$ cat config.mk
export PLATFORM = ihp-sg13g2
export DESIGN_NAME = spi_flash_rd_flat
export DESIGN_NICKNAME = d
export VERILOG_FILES = /design/src/rtl/spi_flash_rd_pkg.sv /design/src/rtl/spi_flash_rd_if.sv /design/src/rtl/spi_flash_rd.sv /design/src/flat_wrapper.sv
export SDC_FILE = /design/constraint.sdc
export NUM_CORES = 1
export LEC_CHECK = 0
export ABC_AREA = 1
export BUFFER_PORTS_ARGS = -buffer_cell sg13g2_buf_2
export CORE_ASPECT_RATIO = 1.75
export CORE_MARGIN = 35
export CORE_UTILIZATION = 24
export CTS_BUF_LIST = sg13g2_buf_8
export DETAILED_ROUTE_END_ITERATION = 10
export SETUP_SLACK_MARGIN = 0.3
export SYNTH_ARGS = -nofsm -noshare
export SYNTH_HDL_FRONTEND = slang
export SYNTH_SLANG_ARGS = --single-unit
$ cat constraint.sdc
create_clock -name clk -period 1.4 [get_ports clk]
set_input_delay 0.14 -clock clk [delete_from_list [all_inputs] [get_ports clk]]
set_output_delay 0.14 -clock clk [all_outputs]
set_load 0.01 [all_outputs]
$ cat src/rtl/spi_flash_rd_pkg.sv
// Shared definitions for the SPI flash reader.
// - Register offsets of the spi register block (SPI_CR, SPI_SR, SPI_DR, SPI_DFR, SPI_CS_V).
// - spi_sr_v: bit layout of the spi status register (spi_rd[7:0] when addressing SPI_SR).
// - state_e: reader FSM states; FLASH_CMD_READ and CHUNK constants.
// - bus_op_t plus helpers that build one registered bus access.
package spi_flash_rd_pkg;

  localparam logic [4:0] SPI_CR   = 5'h00;
  localparam logic [4:0] SPI_SR   = 5'h04;
  localparam logic [4:0] SPI_DR   = 5'h08;
  localparam logic [4:0] SPI_DFR  = 5'h0c;
  localparam logic [4:0] SPI_CS_V = 5'h10;

  typedef struct packed {
    logic [2:0] rsvd;
    logic       busy;
    logic       rx_fifo_full;
    logic       rx_fifo_emp;
    logic       tx_fifo_full;
    logic       tx_fifo_emp;
  } spi_sr_v;

  localparam logic [7:0]  FLASH_CMD_READ = 8'h03;
  localparam int unsigned CHUNK          = 8;

  typedef enum logic [3:0] {
    StIdle, StCfg, StCmd, StWcmd, StDcmd, StPush, StWdat, StPop, StCsoff, StFin
  } state_e;

  typedef struct packed {
    logic        we;
    logic        re;
    logic [4:0]  addr;
    logic [31:0] wd;
  } bus_op_t;

  function automatic bus_op_t bus_wr(input logic [4:0] addr, input logic [31:0] data);
    bus_op_t op;
    op.we   = 1'b1;
    op.re   = 1'b0;
    op.addr = addr;
    op.wd   = data;
    return op;
  endfunction

  function automatic bus_op_t bus_rd(input logic [4:0] addr, input logic re);
    bus_op_t op;
    op.we   = 1'b0;
    op.re   = re;
    op.addr = addr;
    op.wd   = '0;
    return op;
  endfunction

endpackage

$ cat src/rtl/spi_flash_rd_if.sv
// Simple register bus between the flash reader (master) and the spi block (slave).
// - spi_addr/spi_re/spi_we/spi_wd: access driven by the master.
// - spi_rd: read data, combinational from spi_addr on the slave side.
interface spi_flash_rd_if;
  logic [4:0]  spi_addr;
  logic        spi_re;
  logic        spi_we;
  logic [31:0] spi_wd;
  logic [31:0] spi_rd;

  modport master (output spi_addr, spi_re, spi_we, spi_wd, input spi_rd);
  modport slave  (input spi_addr, spi_re, spi_we, spi_wd, output spi_rd);
endinterface

$ cat src/rtl/spi_flash_rd.sv
// SPI flash reader: on start, reads len bytes from a 25-series flash (READ 0x03, 24-bit
// address) through the spi register block and streams them out on a valid/ready port.
// Ports:
// - clk, rst: clock, asynchronous active-high reset.
// - start, flash_addr, len, dfv: request; captured on start while idle.
// - busy, done: busy from the cycle after start until done; done is a one-cycle pulse.
// - out_data, out_valid, out_ready: received byte stream.
// - bus: master side of the spi register bus.
module spi_flash_rd
  import spi_flash_rd_pkg::*;
#(
  parameter int unsigned cs_w   = 8,
  parameter int unsigned cs_idx = 0,
  parameter int unsigned len_w  = 16
) (
  input  logic             clk,
  input  logic             rst,
  input  logic             start,
  input  logic [23:0]      flash_addr,
  input  logic [len_w-1:0] len,
  input  logic [7:0]       dfv,
  output logic             busy,
  output logic             done,
  output logic [7:0]       out_data,
  output logic             out_valid,
  input  logic             out_ready,
  spi_flash_rd_if.master   bus
);

  localparam logic [32:0] CsAllW = (33'd1 << cs_w) - 33'd1;
  localparam logic [31:0] CsAll  = CsAllW[31:0];
  localparam logic [31:0] CsSel  = CsAll & ~(32'd1 << cs_idx);

  state_e           st;
  logic [3:0]       step;
  logic [3:0]       chunk;
  logic [len_w-1:0] rem;
  logic [23:0]      addr_q;
  bus_op_t          op;
  spi_sr_v          sr;
  logic [3:0]       rem_chunk;
  logic             unused_rd;

  assign sr        = spi_sr_v'(bus.spi_rd[7:0]);
  assign unused_rd = ^{bus.spi_rd[31:8], sr.rsvd, sr.busy, sr.rx_fifo_full, sr.rx_fifo_emp,
                       sr.tx_fifo_full};
  assign rem_chunk = (rem > len_w'(CHUNK)) ? 4'(CHUNK) : rem[3:0];

  // The pop strobe follows out_ready combinationally so a byte leaves the rx FIFO in the
  // same cycle it is accepted.
  assign bus.spi_addr = op.addr;
  assign bus.spi_we   = op.we;
  assign bus.spi_wd   = op.wd;
  assign bus.spi_re   = op.re | (out_valid & out_ready);
  assign out_data     = bus.spi_rd[7:0];

  // rem is reduced when a chunk is pushed, so in StPop it already holds the bytes left
  // after the current chunk.
  always_ff @(posedge clk or posedge rst) begin
    if (rst) begin
      st        <= StIdle;
      step      <= '0;
      chunk     <= '0;
      rem       <= '0;
      addr_q    <= '0;
      op        <= '0;
      busy      <= 1'b0;
      done      <= 1'b0;
      out_valid <= 1'b0;
    end else begin
      unique case (st)
        StIdle: begin
          if (start) begin
            addr_q <= flash_addr;
            rem    <= len;
            busy   <= 1'b1;
            step   <= '0;
            if (len == '0) begin
              st <= StFin;
            end else begin
              st <= StCfg;
              op <= bus_wr(SPI_DFR, {24'd0, dfv});
            end
          end
        end
        StCfg: begin
          step <= step + 4'd1;
          if (step == 4'd0) begin
            op <= bus_wr(SPI_CR, '0);
          end else if (step == 4'd1) begin
            op <= bus_wr(SPI_CS_V, CsSel);
          end else begin
            st   <= StCmd;
            step <= '0;
            op   <= bus_wr(SPI_DR, 32'(FLASH_CMD_READ));
          end
        end
        StCmd: begin
          step <= step + 4'd1;
          case (step)
            4'd0:    op <= bus_wr(SPI_DR, {24'd0, addr_q[23:16]});
            4'd1:    op <= bus_wr(SPI_DR, {24'd0, addr_q[15:8]});
            4'd2:    op <= bus_wr(SPI_DR, {24'd0, addr_q[7:0]});
            default: begin
              st   <= StWcmd;
              step <= '0;
              op   <= bus_rd(SPI_SR, 1'b0);
            end
          endcase
        end
        StWcmd: begin
          if (sr.tx_fifo_emp) begin
            st   <= StDcmd;
            step <= '0;
            op   <= bus_rd(SPI_DR, 1'b1);
          end
        end
        StDcmd: begin
          // Drain the four bytes clocked in while the command was shifted out.
          step <= step + 4'd1;
          if (step == 4'd3) begin
            st    <= StPush;
            step  <= '0;
            chunk <= rem_chunk;
            op    <= bus_wr(SPI_DR, '0);
          end
        end
        StPush: begin
          step <= step + 4'd1;
          if (step == chunk - 4'd1) begin
            st   <= StWdat;
            step <= '0;
            rem  <= rem - len_w'(chunk);
            op   <= bus_rd(SPI_SR, 1'b0);
          end
        end
        StWdat: begin
          if (sr.tx_fifo_emp) begin
            st        <= StPop;
            step      <= '0;
            op        <= bus_rd(SPI_DR, 1'b0);
            out_valid <= 1'b1;
          end
        end
        StPop: begin
          if (out_ready) begin
            step <= step + 4'd1;
            if (step == chunk - 4'd1) begin
              out_valid <= 1'b0;
              step      <= '0;
              if (rem != '0) begin
                st    <= StPush;
                chunk <= rem_chunk;
                op    <= bus_wr(SPI_DR, '0);
              end else begin
                st <= StCsoff;
                op <= bus_wr(SPI_CS_V, CsAll);
              end
            end
          end
        end
        StCsoff: begin
          // Enter the done cycle of StFin directly so done lands two cycles after the last pop.
          st   <= StFin;
          step <= 4'd1;
          done <= 1'b1;
          op   <= '0;
        end
        StFin: begin
          if (step == 4'd0) begin
            step <= 4'd1;
            done <= 1'b1;
          end else begin
            st   <= StIdle;
            step <= '0;
            done <= 1'b0;
            busy <= 1'b0;
          end
        end
        default: st <= StIdle;
      endcase
    end
  end

endmodule

$ cat src/flat_wrapper.sv
// flat-port wrapper written by rule: the top's interface ports become plain ports
module spi_flash_rd_flat import spi_flash_rd_pkg::*;
#(
  parameter int unsigned cs_w   = 8,
  parameter int unsigned cs_idx = 0,
  parameter int unsigned len_w  = 16
)
  (clk, rst, start, flash_addr, len, dfv, busy, done, out_data, out_valid, out_ready, bus_spi_addr, bus_spi_re, bus_spi_we, bus_spi_wd, bus_spi_rd);
  spi_flash_rd_if bus_i ();
  input  logic clk;
  input  logic rst;
  input  logic start;
  input  logic [23:0] flash_addr;
  input  logic [len_w-1:0] len;
  input  logic [7:0] dfv;
  output logic busy;
  output logic done;
  output logic [7:0] out_data;
  output logic out_valid;
  input  logic out_ready;
  output wire logic [$bits(bus_i.spi_addr)-1:0] bus_spi_addr;
  output wire logic [$bits(bus_i.spi_re)-1:0] bus_spi_re;
  output wire logic [$bits(bus_i.spi_we)-1:0] bus_spi_we;
  output wire logic [$bits(bus_i.spi_wd)-1:0] bus_spi_wd;
  input wire logic [$bits(bus_i.spi_rd)-1:0] bus_spi_rd;
  assign bus_spi_addr = bus_i.spi_addr;
  assign bus_spi_re = bus_i.spi_re;
  assign bus_spi_we = bus_i.spi_we;
  assign bus_spi_wd = bus_i.spi_wd;
  assign bus_i.spi_rd = bus_spi_rd;
  spi_flash_rd #(.cs_w(cs_w), .cs_idx(cs_idx), .len_w(len_w)) u_core (.clk(clk), .rst(rst), .start(start), .flash_addr(flash_addr), .len(len), .dfv(dfv), .busy(busy), .done(done), .out_data(out_data), .out_valid(out_valid), .out_ready(out_ready), .bus(bus_i));
endmodule
==> impl_metrics.yaml, run 1 <==
synthesis:
  synth_cells: 529
  yosys_warnings: 1
  syn_area_um2: 7430
  avgSynthCellArea_um2: 14.0
  yosys_register_bits: 68
  yosysSeqAreaShare_pct: 44.8
  synth_ff_type: "dfrbpq_1"
  synth.distinct_cells: 33
sta:
  hold_viol: 0
  fmax_mhz: 773
  maxSlewHeadroom_pct: 91.0
  slew_violations: 0
  fin_crit_sh_pct: 92.5
  fin_ws_ns: 0.106
  finalSetupViolCount: 0
  finalWorstPathRequiredPeriod_ns: 1.29
  timing.hold.ws_ns: 0.0945
  fin_setup_tns_ns: 0
  drv_fanout: 1
  grt_setup_unrepaired: "true"
  clock_skew_ns: 0.00760
  tightest_slew_ns: 0.225
run_status:
  status: "complete, but fails checks"
  violations: "max-fanout violations"
drt:
  via_per_inst: 5.36
  finalWirelength_um: 18700
  routed-via-count: 3851
  ant_nets: 0
  dr.pass1.iters: 4
  drtIter0Drc: 155
  wl_per_cell_um: 26.1
  drc: 0
layout:
  layout.nets: 791
  final_util_pct: 32.0
  final_cell_mix: "buf_2 (90), nand2_1 (84), buf_1 (83), dfrbpq_1 (60), inv_1 (51)"
  area_delta_synth_final_pct: 29.8
  layout_commonest_cell: "buf_2"
  fin_area_um2: 9640
  drive_gt1_share_pct: 28.4
  num_antenna_cells: 0
power_and_ir_drop:
  p_per_area_nw_per_um2: 1030
  peakVddDrop_uv: 42200
  p_leak_nw: 1330
die:
  io_pins: 134
  tap_cells: 0
  start_util_pct: 24.6
  die-area_um2: 61500
  fp-row-count: 60
  core_um2: 30200
  dieHeight_um: 303
  die_x_um: 203
worst_setup_path:
  cp_common_cell: "nand2_2"
  max_stage_delay_ns: 0.20
  path_class: "reg2reg"
  crit_fanout: 6
  worstPathArrival_ns: 1.40
  reg2reg_from: "u_core.chunk[1]$_DFFE_PP0P_"
  cpMaxStageDelayCell: "dfrbpq_2"
  cp-startpoint: "u_core.chunk[1]$_DFFE_PP0P_"
  cp_data_required_time_ns: 1.51
  path_cells: "nor2_2 -> xnor2_1 -> xnor2_1 -> nand2_2 -> buf_2 -> nand2_2 -> nand2_2 -> inv_4 -> buf_2 -> buf_8 -> nand2_2 -> nand2_1 -> nor2b_1"
  worst_setup_path_start_kind: "flop"
  crit_path_end_kind: "flop"
clock_network:
  ctsRootBufferMaster: "buf_8"
  cts.sinks: 68
  htree_levels: 4
  cts_tree: "done"
  path_clk_slew_ns: 0.03
  clk_latency_ns: 0.23
  ctsLongestPathBuffers: 2
  cts_hold_buf: 0
  numCtsBuffers: 17
placed_design:
  placed_cell_area_um2: 8250
  routabilityCongestion: 0.542
  dp_slack_ns: 0.0236
  port-buffer-count: 69
  hpwl_um: 14700
worst_hold_path:
  hold_path_class: "in2reg"
  min_from: "flash_addr[23]"
global_routing:
  grt_pass1_vias: 4015
  grt_overflow_total: 0
  gr-usage-all-layers_pct: 4.06
  grt_max_degree: 17
  antenna_found_initial: 0
  grt_pass1_wl_um: 27900
run:
  maxCapViolCount: 0
==> final timing paths <==
| path | end | slack (ns) | cells after the start |
|---|---|---|---|
| min reg2reg | u_core.bus.spi_wd[7]$_DFFE_PP0P_ | 0.29 | 2 |
| min in group asynchronous | u_core.addr_q[15]$_DFFE_PP0P_ | 0.20 | 2 |
| max reg2reg | u_core.rem[14]$_DFFE_PP0P_ | 0.11 | 13 |
| min | u_core.addr_q[23]$_DFFE_PP0P_ | 0.09 | 3 |
| max in group asynchronous | u_core.rem[14]$_DFFE_PP0P_ | 0.77 | 4 |
| max | u_core.rem[14]$_DFFE_PP0P_ | 0.11 | 13 |
==> through the flow <==
stage | std cells | power, W
finish | 719 | 0.00997
global route | 719 | 0.0107
CTS | 701 | 0.00970
detailed placement | 624 | 0.00738
global placement | 624 | 0.00734
floorplan | 554 | 0.00649
==> layer usage <==
| metal | vias up | global-route usage, % | routed length [µm] |
|---|---|---|---|
| Metal1 | 2086 | - | - |
| Metal2 | 1695 | 9.93 | 10100 |
| Metal3 | 70 | 6.58 | 8230 |
| Metal4 | 0 | 0.0209 | 393 |
| Metal5 | - | 0 | 0 |
==> synth_stat cells, types with 3 or more instances <==
library cell | instances | area share [%]
a21o_1 | 3 | 0.51
a21oi_1 | 22 | 2.7
a22oi_1 | 14 | 2.0
and2_1 | 8 | 0.98
buf_1 | 50 | 4.9
buf_2 | 4 | 0.49
buf_4 | 3 | 0.59
buf_8 | 3 | 0.95
dfrbpq_1 | 68 | 45
inv_1 | 45 | 3.3
inv_2 | 3 | 0.29
mux2_1 | 20 | 4.9
nand2_1 | 97 | 9.5
nand2_2 | 7 | 1.0
nand2b_1 | 7 | 0.85
nand3_1 | 25 | 3.1
nand3b_1 | 4 | 0.68
nand4_1 | 4 | 0.59
nor2_1 | 49 | 4.8
nor2_2 | 11 | 1.6
nor2b_1 | 7 | 0.85
nor2b_2 | 3 | 0.51
nor3_1 | 6 | 0.73
nor4_1 | 5 | 0.73
o21ai_1 | 42 | 5.1
xnor2_1 | 9 | 1.8
==> registers in the layout, summed over array words and instances, names as in the netlist, 3 cells and up <==
name and flops:
u_core.st 4, u_core.bus.spi_addr 3, u_core.step 4, u_core.bus.spi_wd 8, u_core.rem 16, u_core.chunk 4
u_core.addr_q 24
==> kinds of logic after synthesis <==
family | Yosys count | share of synthesized area [%]
other cells | 1 | 0.0977
xor+xnor | 10 | 1.95
flops | 68 | 44.8
compound gates | 83 | 10.8
buf+inv | 110 | 10.8
simple gates | 237 | 26.7
mux | 20 | 4.88
==> where the power goes <==
group          internal [W]  switching, W
Clock              0.000913      0.000590
Sequential          0.00377      0.000319
Combinational       0.00219       0.00218
Total               0.00688       0.00309
==> worst max-delay path: cells and delay by family, from the launching register on <==
family | cells | cell delay, ns
DFF | 1 | 0.20
xor gates and xnor gates | 2 | 0.22
buffers and inverters | 4 | 0.32
and+or+nand+nor | 7 | 0.43
==> final cells by class <==
cell class / instances / area (µm²)
sequential: 68 / 3350
fill: 2030 / 20500
tie: 26 / 189
multi-input combinational: 350 / 3410
inverter: 50 / 303
timing repair buffer: 194 / 1920
clock inverter: 14 / 76.2
clock buffer: 17 / 401
==> what timing repair did <==
item                       4_1_cts  5_1_grt
hold endpoints to repair         0        0
gates cloned                     0        0
setup buffers                   46       18
pin swaps                       27       23
setup endpoints to repair       65       66
gates resized for setup         51       30
(Power assumes the default switching activity.)
==> run 2: changes to the inputs <==
- CORE_UTILIZATION: 24 -> 40
- PLACE_DENSITY: default -> 0.67
==> run 2 against run 1 <==
  * The run still ends with max-fanout violations unresolved
  * Total power shrank 2.5%
  * Die area shrank 30%
  * Combinational power shrank 5.7%
  * Sequential share of layout area grew 0.31 points
  * Critical path depth grew 1
  * Clock power is essentially flat
  * Sequential cell count is the same
  * Worst setup slack lost 0.066 ns
  * Global-route usage grew 1.5 points
==> impl_metrics.yaml, run 2 (synthesis results as in run 1) <==
global_routing:
  antenna_found_initial: 0
  grt_pass1_vias: 4056
  grt_max_degree: 17
  grt_overflow_total: 0
  gr-usage-all-layers_pct: 5.55
  grt_pass1_wl_um: 27100
layout:
  fillerInstances: 1042
  fin_cells: 714
  area_delta_synth_final_pct: 28.8
  ff_latch_area_um2: 3350
  drive_gt1_share_pct: 29.6
  multiInputGateArea_um2: 3440
  final_cell_mix: "buf_2 (89), buf_1 (83), nand2_1 (81), dfrbpq_1 (58), inv_1 (47)"
  num_antenna_cells: 0
  layout.nets: 788
  regMostFlops: "u_core.addr_q"
  final_util_pct: 53.6
  largest_register_ffs: 24
  layout_commonest_cell: "buf_2"
drt:
  route.metal4.wl_um: 1140
  wl_per_cell_um: 26.0
  drc: 0
  dr.pass1.iters: 4
  via_per_inst: 5.77
  ant_nets: 0
  drt-metal2-wl_um: 9330
  finalWirelength_um: 18600
  routed-via-count: 4119
  drtIter0Drc: 219
  dr_wl_metal3_um: 8040
die:
  tap_cells: 0
  die-area_um2: 43300
  dieHeight_um: 250
  core_um2: 17900
  io_pins: 134
  fp-row-count: 46
  die_x_um: 173
  start_util_pct: 41.6
clock_network:
  numCtsBuffers: 17
  clk_latency_ns: 0.22
  cts.sinks: 68
  ctsLongestPathBuffers: 2
  cts_tree: "done"
  htree_levels: 4
  path_clk_slew_ns: 0.03
  ctsRootBufferMaster: "buf_8"
worst_setup_path:
  worst_setup_path_start_kind: "flop"
  max_stage_delay_ns: 0.21
  cp_top_family: "buffers and inverters"
  crit_path_end_kind: "flop"
  path_cells: "inv_2 -> nor2_2 -> buf_1 -> buf_1 -> buf_1 -> buf_1 -> buf_1 -> buf_1 -> buf_1 -> buf_1 -> buf_1 -> buf_1 -> a221oi_1 -> o21ai_1"
  worst-path-buf-inv: 11
  crit_fanout: 4
  path_class: "reg2reg"
  cp_common_cell: "buf_1"
  cp_data_required_time_ns: 1.50
  worstPathArrival_ns: 1.46
  cpMaxStageDelayCell: "dfrbpq_2"
  r2r_slack_ns: 0.04
sta:
  finalWorstPathRequiredPeriod_ns: 1.36
  slew_violations: 0
  tightest_slew_ns: 0.243
  maxSlewHeadroom_pct: 90.3
  fmax_mhz: 735
  hold_viol: 0
  grt_setup_unrepaired: "true"
  clock_skew_ns: 0.00418
  fin_crit_sh_pct: 97.2
  drv_fanout: 1
  finalSetupViolCount: 0
  fin_ws_ns: 0.0398
  fin_setup_tns_ns: 0
placed_design:
  port-buffer-count: 69
  dp_slack_ns: -0.00829
  routabilityCongestion: 0.551
  dp_cells: 610
  hpwl_um: 13900
power_and_ir_drop:
  power_w: 0.00972
  p_per_area_nw_per_um2: 1020
  p_leak_nw: 573
  peakVddDrop_uv: 14700
run_status:
  violations: "max-fanout violations"
  status: "complete, but fails checks"
run:
  maxCapViolCount: 0
worst_hold_path:
  hold_path_class: "in2reg"
run 2: cell types whose count changed in the layout (fill, tap and decap cells not counted), moves of 2 or more:
cell	change
a21oi_1	-5
a21oi_2	+5
buf_16	-2
dfrbpq_1	-2
dfrbpq_2	+2
inv_1	-4
nand2_1	-3
nand2_2	+3
nor2_1	+4
nor2_2	-4
run 2: worst paths after layout:
kind	cells past startpoint	end	start
min reg2reg	2	u_core.bus.spi_wd[2]$_DFFE_PP0P_	u_core.bus.spi_wd[2]$_DFFE_PP0P_
max reg2reg	14	u_core.bus.spi_addr[2]$_DFFE_PP0P_	u_core.st[2]$_DFFE_PP0P_
min	3	u_core.addr_q[18]$_DFFE_PP0P_	flash_addr[18]
max in group asynchronous	4	u_core.bus.spi_wd[6]$_DFFE_PP0P_	rst
min in group asynchronous	2	u_core.step[2]$_DFFE_PP0P_	rst
max	14	u_core.bus.spi_addr[2]$_DFFE_PP0P_	u_core.st[2]$_DFFE_PP0P_
run 2: per-stage QoR:
| stage | hold WS (ns) | area, µm² |
|---|---|---|
| global placement | 0.278 | 8150 |
| global route | 0.0788 | 9570 |
| detailed placement | 0.280 | 8150 |
| CTS | 0.0793 | 9350 |
| finish | 0.0998 | 9570 |
| floorplan | 0.254 | 7670 |
run 2: power by group:
group	internal, W	switching [W]
registers	0.00378	0.000334
clock network	0.000908	0.000563
logic	0.00192	0.00221
run 2: timing repair:
action                                 CTS  global route
hold buffers                             0             0
resized for setup                       52            34
setup endpoints to repair               63            65
pin swaps                               24            24
endpoints found under the hold margin    0             0
setup buffers                           65            10
run 2: routing by layer:
layer | vias up | share of wire, % | global-route usage (%)
Metal1 | 2070 | - | -
Metal4 | 9 | 6.2 | 0.307
Metal2 | 1890 | 50 | 13.7
Metal5 | - | 0.31 | 0
Metal3 | 150 | 43 | 8.84
run 2: worst min-delay path: stages:
cell and delay, ns:
buf_2 0.05, nor2_1 0.03, a21oi_1 0.04
run 2: final cells by class:
| type | count | share of cell area, % |
|---|---|---|
| clock buffers | 17 | 4.19 |
| multi-input cells | 350 | 36.0 |
| clock inverters | 12 | 0.683 |
| repair buffers | 191 | 18.9 |
| tie cells | 26 | 1.97 |
| inverters | 50 | 3.24 |
| flip-flops and latches | 68 | 35.0 |
==> run 3: changes to the inputs <==
- PLACE_DENSITY: 0.67 -> 0.65
==> run 3 against run 2 <==
  * The run still ends with max-fanout violations unresolved
  * Total power down 0.23%
  * Worst setup slack improved by 0.067 ns
  * Wire length decreased by 2.3%
  * Sequential cell count did not move
  * Global-route usage increased by 0.083 points
  * Count of clock-buffer cells in the layout stayed put
  * Clock skew up 0.0034 ns
  * Non-clock buffer count is 19 lower
  * Sequential share of layout area up 0.54 points
  * Worst hold slack got worse by 0.0024 ns
  * Combinational power hardly changed
  * Critical path type unchanged
==> impl_metrics.yaml, run 3 (synthesis results as in run 1) <==
run_status:
  status: "complete, but fails checks"
  violations: "max-fanout violations"
worst_setup_path:
  reg2reg_from: "u_core.st[1]$_DFFE_PP0P_"
  critPathCapture: "u_core.bus.spi_wd[5]$_DFFE_PP0P_"
  worst-path-buf-inv: 3
  cp_data_required_time_ns: 1.51
  worstPathArrival_ns: 1.40
  cpMaxStageDelayCell: "dfrbpq_2"
  r2r_slack_ns: 0.11
  cp-startpoint: "u_core.st[1]$_DFFE_PP0P_"
  path_class: "reg2reg"
  crit_fanout: 8
  cp_num_cells: 10
  worst_setup_path_start_kind: "flop"
  r2r_end: "u_core.bus.spi_wd[5]$_DFFE_PP0P_"
  r2r_cells: 10
  path_cells: "nor2_2 -> inv_1 -> nor2_1 -> nor2_1 -> nor2_1 -> inv_2 -> buf_1 -> a22oi_1 -> and2_1 -> o21ai_1"
  cp_top_family: "simple AND/OR/NAND/NOR gates"
  cp_common_cell: "nor2_1"
  crit_path_end_kind: "flop"
  max_stage_delay_ns: 0.21
placed_design:
  routabilityCongestion: 0.544
  dp_slack_ns: 0.0102
  placed_cell_area_um2: 8160
  port-buffer-count: 69
  hpwl_um: 14100
drt:
  drtIter0Drc: 213
  ant_nets: 0
  via_per_inst: 5.75
  drc: 0
  routed-via-count: 3998
  wl_per_cell_um: 26.1
  dr.pass1.iters: 4
  finalWirelength_um: 18100
clock_network:
  cts_hold_buf: 0
  numCtsBuffers: 17
  clk_latency_ns: 0.23
  htree_levels: 4
  path_clk_slew_ns: 0.03
  ctsLongestPathBuffers: 2
  cts_tree: "done"
  ctsRootBufferMaster: "buf_8"
  cts.sinks: 68
layout:
  drive_gt1_share_pct: 28.3
  final_cell_mix: "nand2_1 (83), buf_2 (79), buf_1 (73), dfrbpq_1 (56), inv_1 (50)"
  regMostFlops: "u_core.addr_q"
  area_delta_synth_final_pct: 27.0
  fin_area_um2: 9430
  largest_register_ffs: 24
  num_antenna_cells: 0
  layout.nets: 769
  layout_commonest_cell: "nand2_1"
global_routing:
  grt_max_degree: 17
  antenna_found_initial: 0
  grt_pass1_wl_um: 27200
  grt_pass1_vias: 3970
  grt_overflow_total: 0
  gr-usage-all-layers_pct: 5.64
sta:
  drv_fanout: 1
  grt_setup_unrepaired: "true"
  fmax_mhz: 773
  slew_violations: 0
  hold_viol: 0
  clock_skew_ns: 0.00757
  fin_setup_tns_ns: 0
  fin_crit_sh_pct: 92.4
  finalWorstPathRequiredPeriod_ns: 1.29
  finalSetupViolCount: 0
  fin_ws_ns: 0.106
  tightest_slew_ns: 0.257
  maxSlewHeadroom_pct: 89.7
  timing.hold.ws_ns: 0.0973
power_and_ir_drop:
  power_w: 0.00970
  p_per_area_nw_per_um2: 1030
  peakVddDrop_uv: 16300
  p_leak_nw: 589
die:
  die_x_um: 173
  tap_cells: 0
  io_pins: 134
  start_util_pct: 41.6
  core_um2: 17900
  fp-row-count: 46
  die-area_um2: 43300
  dieHeight_um: 250
run:
  maxCapViolCount: 0
worst_hold_path:
  hold_path_class: "in2reg"
==> run 3: cell types whose count changed in the layout (fill, tap and decap cells not counted), sizes merged <==
cell / delta
buf: -19
==> run 3: routing by layer <==
layer   track usage [%]  share of wire [%]  wire, µm  up-vias
Metal4            0.235                4.6       842        0
Metal5                0                  0         0        -
Metal1                -                  -         -     2037
Metal2             14.1                 51      9250     1832
Metal3             8.81                 44      8050      129
==> run 3: what timing repair did <==
action	in CTS	in global routing
cloned	0	0
pin swaps	31	17
resized for setup	61	15
setup buffers	46	7
hold endpoints to repair	0	0
endpoints found under the setup margin	64	65
==> run 3: worst register-to-register path, stage by stage, from the launching register on <==
cell      delay [ns]
dfrbpq_2        0.21
nor2_2          0.10
inv_1           0.08
nor2_1          0.12
nor2_1          0.07
nor2_1          0.10
inv_2           0.10
buf_1           0.11
a22oi_1         0.11
and2_1          0.11
o21ai_1         0.06
==> run 3: layout make-up <==
class | count | area (µm²)
Clock buffer | 17 | 401
Clock inverter | 12 | 65.3
Fill cell | 1009 | 8430
Inverter | 50 | 301
Multi-Input combinational cell | 350 | 3420
Sequential cell | 68 | 3350
Tie cell | 26 | 189
Timing Repair Buffer | 172 | 1700
==> run 3: worst min-delay path by stage <==
| stage | start | end | slack, ns | cells after the start |
|---|---|---|---|---|
| after global placement | u_core.rem[13]$_DFFE_PP0P_ | u_core.rem[13]$_DFFE_PP0P_ | 0.28 | 2 |
| after global routing | flash_addr[23] | u_core.addr_q[23]$_DFFE_PP0P_ | 0.08 | 3 |
| final | flash_addr[23] | u_core.addr_q[23]$_DFFE_PP0P_ | 0.1 | 3 |
| after detailed placement | bus_spi_rd[1] | out_data[1] | 0.28 | 0 |
| after floorplan | flash_addr[16] | u_core.addr_q[16]$_DFFE_PP0P_ | 0.25 | 2 |
| after CTS | flash_addr[23] | u_core.addr_q[23]$_DFFE_PP0P_ | 0.08 | 3 |
==> run 3: stage by stage <==
| step | instances | util, % |
|---|---|---|
| finish | 695 | 52.8 |
| global route | 695 | 52.8 |
| CTS | 688 | 52.2 |
| detailed placement | 613 | 45.7 |
| global placement | 613 | 45.7 |
| floorplan | 554 | - |
==> run 3: power by group <==
group	switching, W	internal, W
registers	0.000315	0.00378
clock network	0.000580	0.000908
logic	0.00216	0.00196
